==> config.mk <==
export PLATFORM = asap7
export DESIGN_NAME = ssd_scan
export DESIGN_NICKNAME = d
export VERILOG_FILES = /design/src/rtl/ssd_scan.sv
export SDC_FILE = /design/constraint.sdc
export NUM_CORES = 1
export LEC_CHECK = 0
export BUFFER_PORTS_ARGS = -buffer_cell BUFx2_ASAP7_75t_R
export CORE_ASPECT_RATIO = 1.25
export CORE_MARGIN = 0.5
export CORE_UTILIZATION = 35
export CORNER = TC
export CTS_CLUSTER_SIZE = 40
export DETAILED_ROUTE_END_ITERATION = 7
export PLACE_DENSITY_LB_ADDON = 0.15
export SYNTH_ARGS = -nofsm -noshare
export SYNTH_HDL_FRONTEND = slang
export SYNTH_SLANG_ARGS = --single-unit
==> constraint.sdc <==
# times in ps, capacitances in fF
create_clock -name clk -period 496 [get_ports clk]
set_input_delay 49.6 -clock clk [delete_from_list [all_inputs] [get_ports clk]]
set_output_delay 49.6 -clock clk [all_outputs]
set_load 1 [all_outputs]
==> src/rtl/ssd_scan.sv <==
// Multiplexed seven-segment scanner: double-buffered hex data, leading-zero
// blanking, per-digit decimal points and PWM brightness, all outputs registered.
module ssd_scan #(
  parameter int unsigned NDIG          = 8,
  parameter int unsigned CLK_DIV       = 16,
  parameter bit          ANODE_ACT_LOW = 1'b1,
  parameter bit          SEG_ACT_LOW   = 1'b1
) (
  input  logic                                         clk,
  input  logic                                         rst_i,
  input  logic                                         enable_i,
  input  logic                                         load_i,
  input  logic [4*NDIG-1:0]                            data_i,
  input  logic [NDIG-1:0]                              dp_i,
  input  logic                                         blank_lz_i,
  input  logic [3:0]                                   bright_i,
  output logic [NDIG-1:0]                              anode,
  output logic [6:0]                                   display,
  output logic                                         dp_o,
  output logic [((NDIG > 1) ? $clog2(NDIG) : 1)-1:0]   digit_idx_o,
  output logic                                         frame_o
);

  localparam int unsigned IW  = (NDIG > 1) ? $clog2(NDIG) : 1;
  localparam int unsigned DW  = $clog2(CLK_DIV);
  localparam int unsigned BW  = $clog2(CLK_DIV) + 5;
  localparam int unsigned DAW = 4 * NDIG;

  localparam logic [NDIG-1:0] ANODE_OFF = ANODE_ACT_LOW ? {NDIG{1'b1}} : {NDIG{1'b0}};
  localparam logic [6:0]      SEG_OFF   = SEG_ACT_LOW ? 7'h7F : 7'h00;
  localparam logic            DP_OFF    = SEG_ACT_LOW;

  typedef enum logic {ST_IDLE, ST_SCAN} state_e;

  state_e            state_q, state_d;
  logic [DW-1:0]     div_cnt_q, div_cnt_d;
  logic [IW-1:0]     idx_q, idx_d;
  logic [DAW-1:0]    pend_data_q, pend_data_d, act_data_q, act_data_d;
  logic [NDIG-1:0]   pend_dp_q, pend_dp_d, act_dp_q, act_dp_d;
  logic              pend_flag_q, pend_flag_d;
  logic [NDIG-1:0]   anode_q, anode_d;
  logic [6:0]        display_q, display_d;
  logic              dp_q, dp_d;
  logic [IW-1:0]     digit_idx_q, digit_idx_d;
  logic              frame_q, frame_d;

  logic              wrap_c, xfer_c;
  logic [NDIG-1:0]   blank_c, onehot_c;
  logic              zero_run_c, cur_blank_c, cur_dp_c, lit_c;
  logic [3:0]        cur_nib_c;
  logic [BW-1:0]     duty_pos_c, duty_lim_c;

  function automatic logic [6:0] seg_decode(input logic [3:0] nib);
    logic [6:0] seg;
    case (nib)
      4'h0: seg = 7'h3F;  4'h1: seg = 7'h06;  4'h2: seg = 7'h5B;  4'h3: seg = 7'h4F;
      4'h4: seg = 7'h66;  4'h5: seg = 7'h6D;  4'h6: seg = 7'h7D;  4'h7: seg = 7'h07;
      4'h8: seg = 7'h7F;  4'h9: seg = 7'h6F;  4'hA: seg = 7'h77;  4'hB: seg = 7'h7C;
      4'hC: seg = 7'h39;  4'hD: seg = 7'h5E;  4'hE: seg = 7'h79;  default: seg = 7'h71;
    endcase
    return seg;
  endfunction

  // Scan sequencing and double-buffer transfer
  always_comb begin
    state_d     = state_q;
    div_cnt_d   = div_cnt_q;
    idx_d       = idx_q;
    pend_data_d = pend_data_q;
    pend_dp_d   = pend_dp_q;
    act_data_d  = act_data_q;
    act_dp_d    = act_dp_q;
    pend_flag_d = pend_flag_q;
    wrap_c      = 1'b0;
    xfer_c      = 1'b0;

    if (!enable_i) begin
      state_d   = ST_IDLE;
      div_cnt_d = '0;
      idx_d     = '0;
    end else begin
      state_d = ST_SCAN;
      if (state_q == ST_SCAN) begin
        if (div_cnt_q == DW'(CLK_DIV - 1)) begin
          div_cnt_d = '0;
          if (idx_q == IW'(NDIG - 1)) begin
            idx_d  = '0;
            wrap_c = 1'b1;
          end else begin
            idx_d = idx_q + IW'(1);
          end
        end else begin
          div_cnt_d = div_cnt_q + DW'(1);
        end
      end
    end

    // Transfer sees the pre-load pending value; a coincident load re-arms the flag
    xfer_c = pend_flag_q && (wrap_c || (state_q == ST_IDLE));
    if (xfer_c) begin
      act_data_d  = pend_data_q;
      act_dp_d    = pend_dp_q;
      pend_flag_d = 1'b0;
    end
    if (load_i) begin
      pend_data_d = data_i;
      pend_dp_d   = dp_i;
      pend_flag_d = 1'b1;
    end
  end

  // Output decode from current scan position and active buffer
  always_comb begin
    blank_c     = '0;
    onehot_c    = '0;
    zero_run_c  = 1'b1;
    cur_blank_c = 1'b0;
    cur_dp_c    = 1'b0;
    cur_nib_c   = 4'h0;

    for (int k = int'(NDIG) - 1; k >= 0; k--) begin
      zero_run_c = zero_run_c && (act_data_q[4*k +: 4] == 4'h0);
      blank_c[k] = blank_lz_i && (k != 0) && zero_run_c;
    end

    for (int unsigned k = 0; k < NDIG; k++) begin
      if (idx_q == IW'(k)) begin
        onehot_c[k] = 1'b1;
        cur_nib_c   = act_data_q[4*k +: 4];
        cur_dp_c    = act_dp_q[k];
        cur_blank_c = blank_c[k];
      end
    end

    duty_pos_c = BW'(div_cnt_q) * BW'(16);
    duty_lim_c = (BW'(bright_i) + BW'(1)) * BW'(CLK_DIV);
    lit_c = (state_q == ST_SCAN) && enable_i && !cur_blank_c && (duty_pos_c < duty_lim_c);

    anode_d     = ANODE_OFF;
    display_d   = SEG_OFF;
    dp_d        = DP_OFF;
    digit_idx_d = idx_q;
    frame_d     = wrap_c;
    if (lit_c) begin
      anode_d   = onehot_c ^ {NDIG{ANODE_ACT_LOW}};
      display_d = seg_decode(cur_nib_c) ^ {7{SEG_ACT_LOW}};
      dp_d      = cur_dp_c ^ SEG_ACT_LOW;
    end
  end

  always_ff @(posedge clk) begin
    if (!rst_i) begin
      state_q     <= ST_IDLE;
      div_cnt_q   <= '0;
      idx_q       <= '0;
      pend_data_q <= '0;
      pend_dp_q   <= '0;
      act_data_q  <= '0;
      act_dp_q    <= '0;
      pend_flag_q <= 1'b0;
      anode_q     <= ANODE_OFF;
      display_q   <= SEG_OFF;
      dp_q        <= DP_OFF;
      digit_idx_q <= '0;
      frame_q     <= 1'b0;
    end else begin
      state_q     <= state_d;
      div_cnt_q   <= div_cnt_d;
      idx_q       <= idx_d;
      pend_data_q <= pend_data_d;
      pend_dp_q   <= pend_dp_d;
      act_data_q  <= act_data_d;
      act_dp_q    <= act_dp_d;
      pend_flag_q <= pend_flag_d;
      anode_q     <= anode_d;
      display_q   <= display_d;
      dp_q        <= dp_d;
      digit_idx_q <= digit_idx_d;
      frame_q     <= frame_d;
    end
  end

  assign anode       = anode_q;
  assign display     = display_q;
  assign dp_o        = dp_q;
  assign digit_idx_o = digit_idx_q;
  assign frame_o     = frame_q;

endmodule

==> impl_metrics.ini, run 1 <==
[status]
status = complete, no violations

[worst_setup_path]
cp.required_ps = 550
reg2regPathDepth = 8
cp_max_fo = 27
cp_data_arrival_time_ps = 452
critPathLaunchType = flop
regToRegEndpoint = act_dp_q[1]
r2r_slack_ps = 98
path_class = flop to flop
r2r-start = state_q
critPathCaptureType = flop

[sta]
final-setup-viol-count = 0
finalSetupTns_ps = 0
drv_slew = 0
rsz0062_at_grt = no
finalCriticalPeriod_ps = 398
hold_ws_ps = 13.3
fin_skew_ps = 4.99
fmax_mhz = 2510
slew_headroom = 0.436
worst_pin_slew_ps = 181
fin_crit_sh = 0.802
hold_violations = 0

[global_routing]
grt_pass1_vias = 4331
grt_pass1_wl_mm = 1.98
grt_usage = 0.0658
grt_overflow = 0
grt_max_degree = 85

[power_and_ir_drop]
power.leakage_nw = 67.3
ir_drop_uv = 1500
power_density_mw_per_mm2 = 6100
power.total_mw = 0.483

[yosys]
yosysTopAreaCell = DFFHQNx1
yosysSeqAreaShare = 0.443
yosysWarnings = 1
syn_nets = 621
synth-xor-area-share = 0.00671
synth.avg_cell_area_um2 = 0.125
synthArstFlopShare = 0
synth_fa_ha_area_frac = 0.00549
yosysUniqueCellTypes = 35
synth_top_area_frac = 0.443
synth_compound_area_frac = 0.208
synthFlopType = DFFHQNx1
ys_top_cells_by_area = DFFHQNx1 (44%), OA211x2 (14%), NAND2x1 (12%)
synth-seq-cells = 109
syn-cell-area_um2 = 71.7
synth_comb_area_leader = simple AND/OR/NAND/NOR gates
synth_simple_gate_area_frac = 0.218
netlist_instances = 572
synthTopCellsByCount = INVx1 (114), DFFHQNx1 (109), NAND2x1 (100)
yosysMostFrequentCell = INVx1

[detailed_routing]
wl_per_cell_um = 1.63
ant_nets = 0
vias = 4586
drc = 0
wirelength_mm = 1.21
drt_first_iter_violations = 179
vias_per_cell = 6.16
first_pass_iters = 4

[hold_path]
worstHoldPathType = primary input to flop
worstHoldEndpoint = state_q
hp-start = rst_i
min_path_cells = 2

[floorplanning]
start_util = 0.353
die_w_um = 13.8
core_um2 = 203
rows = 59
die_y_um = 17.0
die-area_um2 = 235
ioPinCount = 69

[placement]
dp_cells = 728
port_buffers = 68
dp_hpwl_um = 875
gp_congestion = 0.562

[clocking]
ctsHoldBuffers = 0
cts_resized = 0
cts_tree = done
clock_path_buffers = 2
clk_latency_ps = 67
root_buffer = BUFx4
cts_made_buffers = 9
cts_setup_buffers = 0
cts.sinks = 109
htree_levels = 3
clkTransAtPathRegs_ps = 28

[final_layout]
drive_above_1_share = 0.366
final_cells = 744
insertedDiodeCount = 0
final_nets = 670
syn2layout_area_growth_pct = 10.5

[run]
drv_cap = 0
[cells in the final DEF, fill, tap and decap left out, types with 4 or more instances in the layout]
master	n
OR4x1	5
BUFx3	8
AO21x1	9
AND2x2	18
AOI21x1	5
DFFHQNx1	109
OR3x1	16
NOR2x1	6
OR2x2	11
BUFx2	72
INVx1	114
AND4x1	5
NAND2x1	100
BUFx4	9
OAI21x1	6
AO33x2	4
OA21x2	6
AND3x1	11
OA211x2	86
[how the worst max path moves through the flow]
stage,start,to,slack (ps),depth (start not counted)
final,state_q,act_dp_q[1],98,8
after CTS,state_q,act_dp_q[1],102,8
after global placement,state_q,act_dp_q[4],109,8
after floorplan,state_q,act_data_q[21],162,9
after detailed placement,state_q,act_dp_q[1],103,8
after global routing,state_q,act_dp_q[6],87,8
[metal layers]
layer  GRT usage  wire (um)  share of wire
M4        0.0166         52          0.043
M2         0.156        545           0.45
M5        0.0245         34          0.028
M6             0          0              0
M7             0          0              0
M3         0.126        577           0.48
[per-stage QoR]
stage	setup WS, ps	util	instance area, um^2
floorplan	162	-	71.7
global placement	109	0.382	77.6
detailed placement	103	0.382	77.6
CTS	102	0.390	79.2
global route	87.5	0.390	79.2
finish	98.4	0.390	79.2
[logic make-up after synthesis]
kind of cell	count (synthesis)
adders and majority gates	3
AOI/OAI and AO/OA	126
xor gates and xnor gates	3
buffers and inverters	155
and+or+nand+nor	176
DFF	109
[critical path: stages (launching register included)]
cell,delay [ps]
DFFHQNx1,77
OR5x1,63
OR3x1,42
NOR2x1,18
AOI21x1,14
OR2x2,53
BUFx3,57
NAND2x1,21
OA211x2,29
[report_power, final]
group | internal [mW] | leakage, nW | switching [mW]
Sequential | 0.274 | 24.3 | 0.00909
Combinational | 0.0346 | 41.0 | 0.0313
Clock | 0.0518 | 1.91 | 0.0822
[sequential cells by signal, summed over array words and instances, names as in the netlist]
register	cells
frame_o	1
state_q	1
anode	8
dp_o	1
pend_flag_q	1
display	7
digit_idx_o	3
pend_dp_q	8
pend_data_q	32
digit_idx_d	3
act_data_q	32
div_cnt_q	4
act_dp_q	8
[layout make-up]
| class | instances | area [um^2] |
|---|---|---|
| fill | 1031 | 124 |
| inverter | 116 | 5.13 |
| sequential | 109 | 31.8 |
| multi-input combinational | 308 | 31.4 |
| tap | 118 | 3.44 |
| timing repair buffer | 77 | 5.80 |
| clock inverter | 2 | 0.204 |
| clock buffer | 14 | 1.41 |
Note: power is estimated with default switching activity, not from simulation.
==> inputs of run 2 (changes only) <==
==> constraint.sdc (replaced) <==
# times in ps, capacitances in fF
create_clock -name clk -period 400 [get_ports clk]
set_input_delay 40 -clock clk [delete_from_list [all_inputs] [get_ports clk]]
set_output_delay 40 -clock clk [all_outputs]
set_load 1 [all_outputs]
==> run 2 against run 1 <==
  * Register-to-register slack worse by 45 ps
  * Highest routed layer unchanged
  * Clock-buffer cell count up 1
  * Sequential share of layout area down 0.57 points
  * Critical endpoint is now act_dp_q[0]
  * Critical path depth unchanged
  * Cell area up 1.4%
  * Wire length up 5.1%
  * Total power up 31%
  * Hold slack worse by 6.3 ps
  * Setup slack worse by 45 ps
==> impl_metrics.ini, run 2 (same netlist as run 1, synthesis figures left out) <==
[final_layout]
nFillCells = 1039
drive_above_1_share = 0.373
reg_top3 = act_data_q x32, pend_data_q x32
syn2layout_area_growth_pct = 12.1
layout_commonest_cell = INVx1
final_nets = 677
final_cell_mix = INVx1 (114), DFFHQNx1 (109), NAND2x1 (100)
insertedDiodeCount = 0
utilization = 0.396

[sta]
finalSetupTns_ps = 0
hold_ws_ps = 6.96
final-setup-viol-count = 0
fin_skew_ps = 5.11
setup_ws_ps = 53.5
finalCriticalPeriod_ps = 346
worst_pin_slew_ps = 203
slew_headroom = 0.365
drv_slew = 0
hold_violations = 0
fin_crit_sh = 0.866
fmax_mhz = 2890
rsz0062_at_grt = no

[floorplanning]
core_um2 = 203
die_w_um = 13.8
die-area_um2 = 235
ioPinCount = 69
die_y_um = 17.0
start_util = 0.353
rows = 59

[detailed_routing]
vias_per_cell = 6.24
dr_wl_m4_um = 63
ant_nets = 0
wirelength_mm = 1.27
wl_m2_um = 554
wl_m3_um = 618
wl_per_cell_um = 1.69
first_pass_iters = 4
drt_first_iter_violations = 144
vias = 4685
drc = 0

[clocking]
cts_made_buffers = 9
cts_tree = done
clock_path_buffers = 2
cts.sinks = 109
cts_resized = 0
clk_latency_ps = 68
root_buffer = BUFx4
clkTransAtPathRegs_ps = 29
htree_levels = 3

[placement]
port_buffers = 68
dp_hpwl_um = 920
dp_slack_ps = 57.9
gp_congestion = 0.578

[worst_setup_path]
cp.required_ps = 454
path_cells = OR5x1, OR3x1, NOR2x1, AOI21x1, OR2x2, BUFx6f, NAND2x1, OA211x2
cp_data_arrival_time_ps = 400
cpPeakStageDelay_ps = 67
cp_max_fo = 41
critPathCaptureType = flop
path_class = flop to flop
crit_slowest_cell = DFFHQNx1
critPathLaunchType = flop

[global_routing]
grt_max_degree = 85
grt_overflow = 0
grt_usage = 0.0685
grt_pass1_wl_mm = 2.05
grt_pass1_vias = 4388

[power_and_ir_drop]
power.total_mw = 0.635
ir_drop_uv = 2510
power_density_mw_per_mm2 = 7900
power.leakage_nw = 69.3

[hold_path]
worstHoldPathType = primary input to flop

[run]
drv_cap = 0

[status]
status = complete, no violations
==> run 2: changes by cell type in the layout (fill, tap and decap cells not counted) <==
cell,previous run,this run
BUFx10,1,2
BUFx4f,0,1
INVx5,2,0
INVx3,0,1
BUFx3,8,13
BUFx2,72,71
BUFx6f,1,2
BUFx24,0,1
==> run 2: final cells by class <==
cell class	count	area, um^2	area share
Sequential cell	109	31.8	0.396
Multi-Input combinational cell	308	31.4	0.391
Timing Repair Buffer	84	6.46	0.0804
Inverter	116	5.13	0.0639
Tap cell	118	3.44	0.0428
Clock buffer	15	2.03	0.0252
Clock inverter	1	0.0729	0.000907
==> run 2: repair_timing <==
action,CTS,global route
setup buffers,0,0
hold buffers,1,0
endpoints found under the hold margin,1,0
==> run 2: final timing paths <==
check	end	slack [ps]	cells past startpoint	startpoint
worst max register to register	act_dp_q[0]	54	8	div_cnt_q[2]
worst max-delay path	act_dp_q[0]	54	8	div_cnt_q[2]
worst min-delay path	state_q	7	2	enable_i
worst min register to register	act_data_q[13]	70	2	pend_data_q[13]
==> run 2: stage by stage <==
stage	area, um^2	cells
5_1_grt	80.4	751
6_report	80.4	751
4_1_cts	80.4	751
2_1_floorplan	71.7	572
3_3_place_gp	78.2	734
3_5_place_dp	78.2	734
==> run 2: routing by layer <==
metal,vias to the layer above,track usage,part of all wire
M5,0,0.0217,0.027
M1,1980,-,-
M7,-,0,0
M6,0,0,0
M3,160,0.134,0.49
M2,2501,0.161,0.44
M4,44,0.0183,0.050
==> run 2: critical path, delay by kind of cell (launching register included) <==
kind / cells / cell delay, ps
DFF: 1 / 67
buffers and inverters: 1 / 33
and+or+nand+nor: 5 / 177
AOI/OAI and AO/OA: 2 / 43
==> run 2: where the power goes <==
part           internal (mW)  switching [mW]  leakage (nW)
logic                 0.0441          0.0396          42.2
clock network         0.0968           0.103          2.75
registers              0.340          0.0110          24.3
==> inputs of run 3 (changes only) <==
--- a/config.mk
+++ b/config.mk
@@ -10,9 +10,10 @@
 export CORE_MARGIN = 0.5
 export CORE_UTILIZATION = 35
 export CORNER = TC
-export CTS_CLUSTER_SIZE = 40
+export CTS_CLUSTER_DIAMETER = 40
+export CTS_CLUSTER_SIZE = 14
 export DETAILED_ROUTE_END_ITERATION = 7
-export PLACE_DENSITY_LB_ADDON = 0.15
+export PLACE_DENSITY = 0.63
 export SYNTH_ARGS = -nofsm -noshare
 export SYNTH_HDL_FRONTEND = slang
 export SYNTH_SLANG_ARGS = --single-unit
==> run 3 against run 2 <==
  * Sequential share of layout area grew 0.12 points
  * Core utilization shrank 0.11 points
  * Critical path type unchanged
  * Largest power group unchanged
  * Register-to-register slack lost 15 ps
  * Cell area shrank 0.29%
  * Sequential power is essentially flat
  * Cell count shrank 0.40%
  * Wire length shrank 5.7%
  * Clock-buffer cell count shrank 2
==> impl_metrics.ini, run 3 (same netlist as run 1, synthesis figures left out) <==
[power_and_ir_drop]
cell_internal_pwr_mw = 0.465
switching_share = 0.252
p_switching_mw = 0.157
seq_power_share = 0.565
power_density_mw_per_mm2 = 7770
ir_drop_uv = 2610
power.leakage_nw = 69.1
power_frac_comb = 0.133
clkPwrFrac = 0.302

[final_layout]
utilization = 0.395
drive_above_1_share = 0.370
final_nets = 674
syn2layout_area_growth_pct = 11.8
insertedDiodeCount = 0
final_cell_mix = INVx1 (114), DFFHQNx1 (109), NAND2x1 (100)
layout_commonest_cell = INVx1
reg_top3 = act_data_q x32, pend_data_q x32

[worst_setup_path]
critPathCaptureType = flop
path_class = flop to flop
regToRegEndpoint = display[1]
r2r-start = digit_idx_d[1]
cp_max_fo = 21
cp_data_arrival_time_ps = 423
critPathLaunchType = flop
reg2regPathDepth = 8
cp.required_ps = 462
r2r_slack_ps = 39

[clocking]
root_buffer = BUFx4
cts_tree = done
cts_resized = 0
clkTransAtPathRegs_ps = 31
ctsHoldBuffers = 0
cts_made_buffers = 9
htree_levels = 3
clock_path_buffers = 2
clk_latency_ps = 67
cts_setup_buffers = 0
cts.sinks = 109

[floorplanning]
die_y_um = 17.0
start_util = 0.353
die_w_um = 13.8
core_um2 = 203
rows = 59
ioPinCount = 69
die-area_um2 = 235

[detailed_routing]
wl_m2_um = 510
wl_m3_um = 588
wl_per_cell_um = 1.60
wirelength_mm = 1.20
vias = 4680
first_pass_iters = 5
vias_per_cell = 6.26
drt_first_iter_violations = 156
dr_wl_m4_um = 63
ant_nets = 0
drc = 0

[sta]
final-setup-viol-count = 0
slew_headroom = 0.389
fmax_mhz = 2770
hold_ws_ps = 5.82
rsz0062_at_grt = no
finalCriticalPeriod_ps = 361
fin_crit_sh = 0.903
drv_slew = 0
fin_skew_ps = 5.92
hold_violations = 0
finalSetupTns_ps = 0
worst_pin_slew_ps = 196

[hold_path]
worstHoldPathType = primary input to flop
worstHoldEndpoint = state_q
min_path_cells = 2
hp-start = enable_i

[global_routing]
grt_pass1_wl_mm = 2.01
grt_usage = 0.0648
grt_overflow = 0
grt_pass1_vias = 4558
grt_max_degree = 85

[placement]
dp_hpwl_um = 892
port_buffers = 68
gp_congestion = 0.532

[status]
status = complete, no violations

[run]
drv_cap = 0
## run 3: worst max path at each step
stage / from / endpoint / slack [ps] / depth (start not counted)
2_1_floorplan: state_q / act_data_q[21] / 66 / 9
3_3_place_gp: div_cnt_q[1] / act_data_q[11] / 53 / 8
3_5_place_dp: div_cnt_q[0] / act_data_q[28] / 43 / 8
4_1_cts: div_cnt_q[0] / act_data_q[28] / 40 / 8
5_1_grt: div_cnt_q[0] / act_data_q[28] / 28 / 8
6_report: digit_idx_d[1] / display[1] / 39 / 8
## run 3: stage by stage
stage | setup slack [ps] | cells | power, mW | cell area, um^2
2_1_floorplan | 66.4 | 572 | 0.432 | 71.7
5_1_grt | 28.0 | 748 | 0.638 | 80.1
4_1_cts | 40.4 | 747 | 0.624 | 80.0
3_3_place_gp | 53.1 | 731 | 0.447 | 78.1
6_report | 38.8 | 748 | 0.622 | 80.1
3_5_place_dp | 43.0 | 731 | 0.448 | 78.1
## run 3: metal layers
layer | track usage | part of all wire | vias to the layer above
M1 | - | - | 1974
M2 | 0.147 | 0.43 | 2451
M3 | 0.132 | 0.49 | 213
M4 | 0.0175 | 0.053 | 42
M5 | 0.0204 | 0.030 | 0
M6 | 0 | 0 | 0
M7 | 0 | 0 | -
## run 3: layout make-up
type	count	area [um^2]
Fill cell	1051	123
Sequential cell	109	31.8
Multi-Input combinational cell	308	31.4
Timing Repair Buffer	81	6.37
Inverter	116	5.13
Tap cell	118	3.44
Clock buffer	13	1.66
Clock inverter	3	0.292
## run 3: power by group through the flow
stage / Combinational (mW) / Clock [mW] / Sequential [mW]
after floorplan: 0.0696 / 0 / 0.363
after global placement: 0.0818 / 0 / 0.365
after detailed placement: 0.0827 / 0 / 0.365
after CTS: 0.0831 / 0.190 / 0.351
after global routing: 0.0882 / 0.198 / 0.352
final: 0.0829 / 0.188 / 0.351
## run 3: worst max-delay path, stage by stage, from the launching register on
cell	delay (ps)
DFFHQNx1	58
BUFx6f	27
INVx2	28
AND2x2	31
AO32x1	32
OR3x1	61
AND2x2	40
OA211x2	32
OR4x1	38
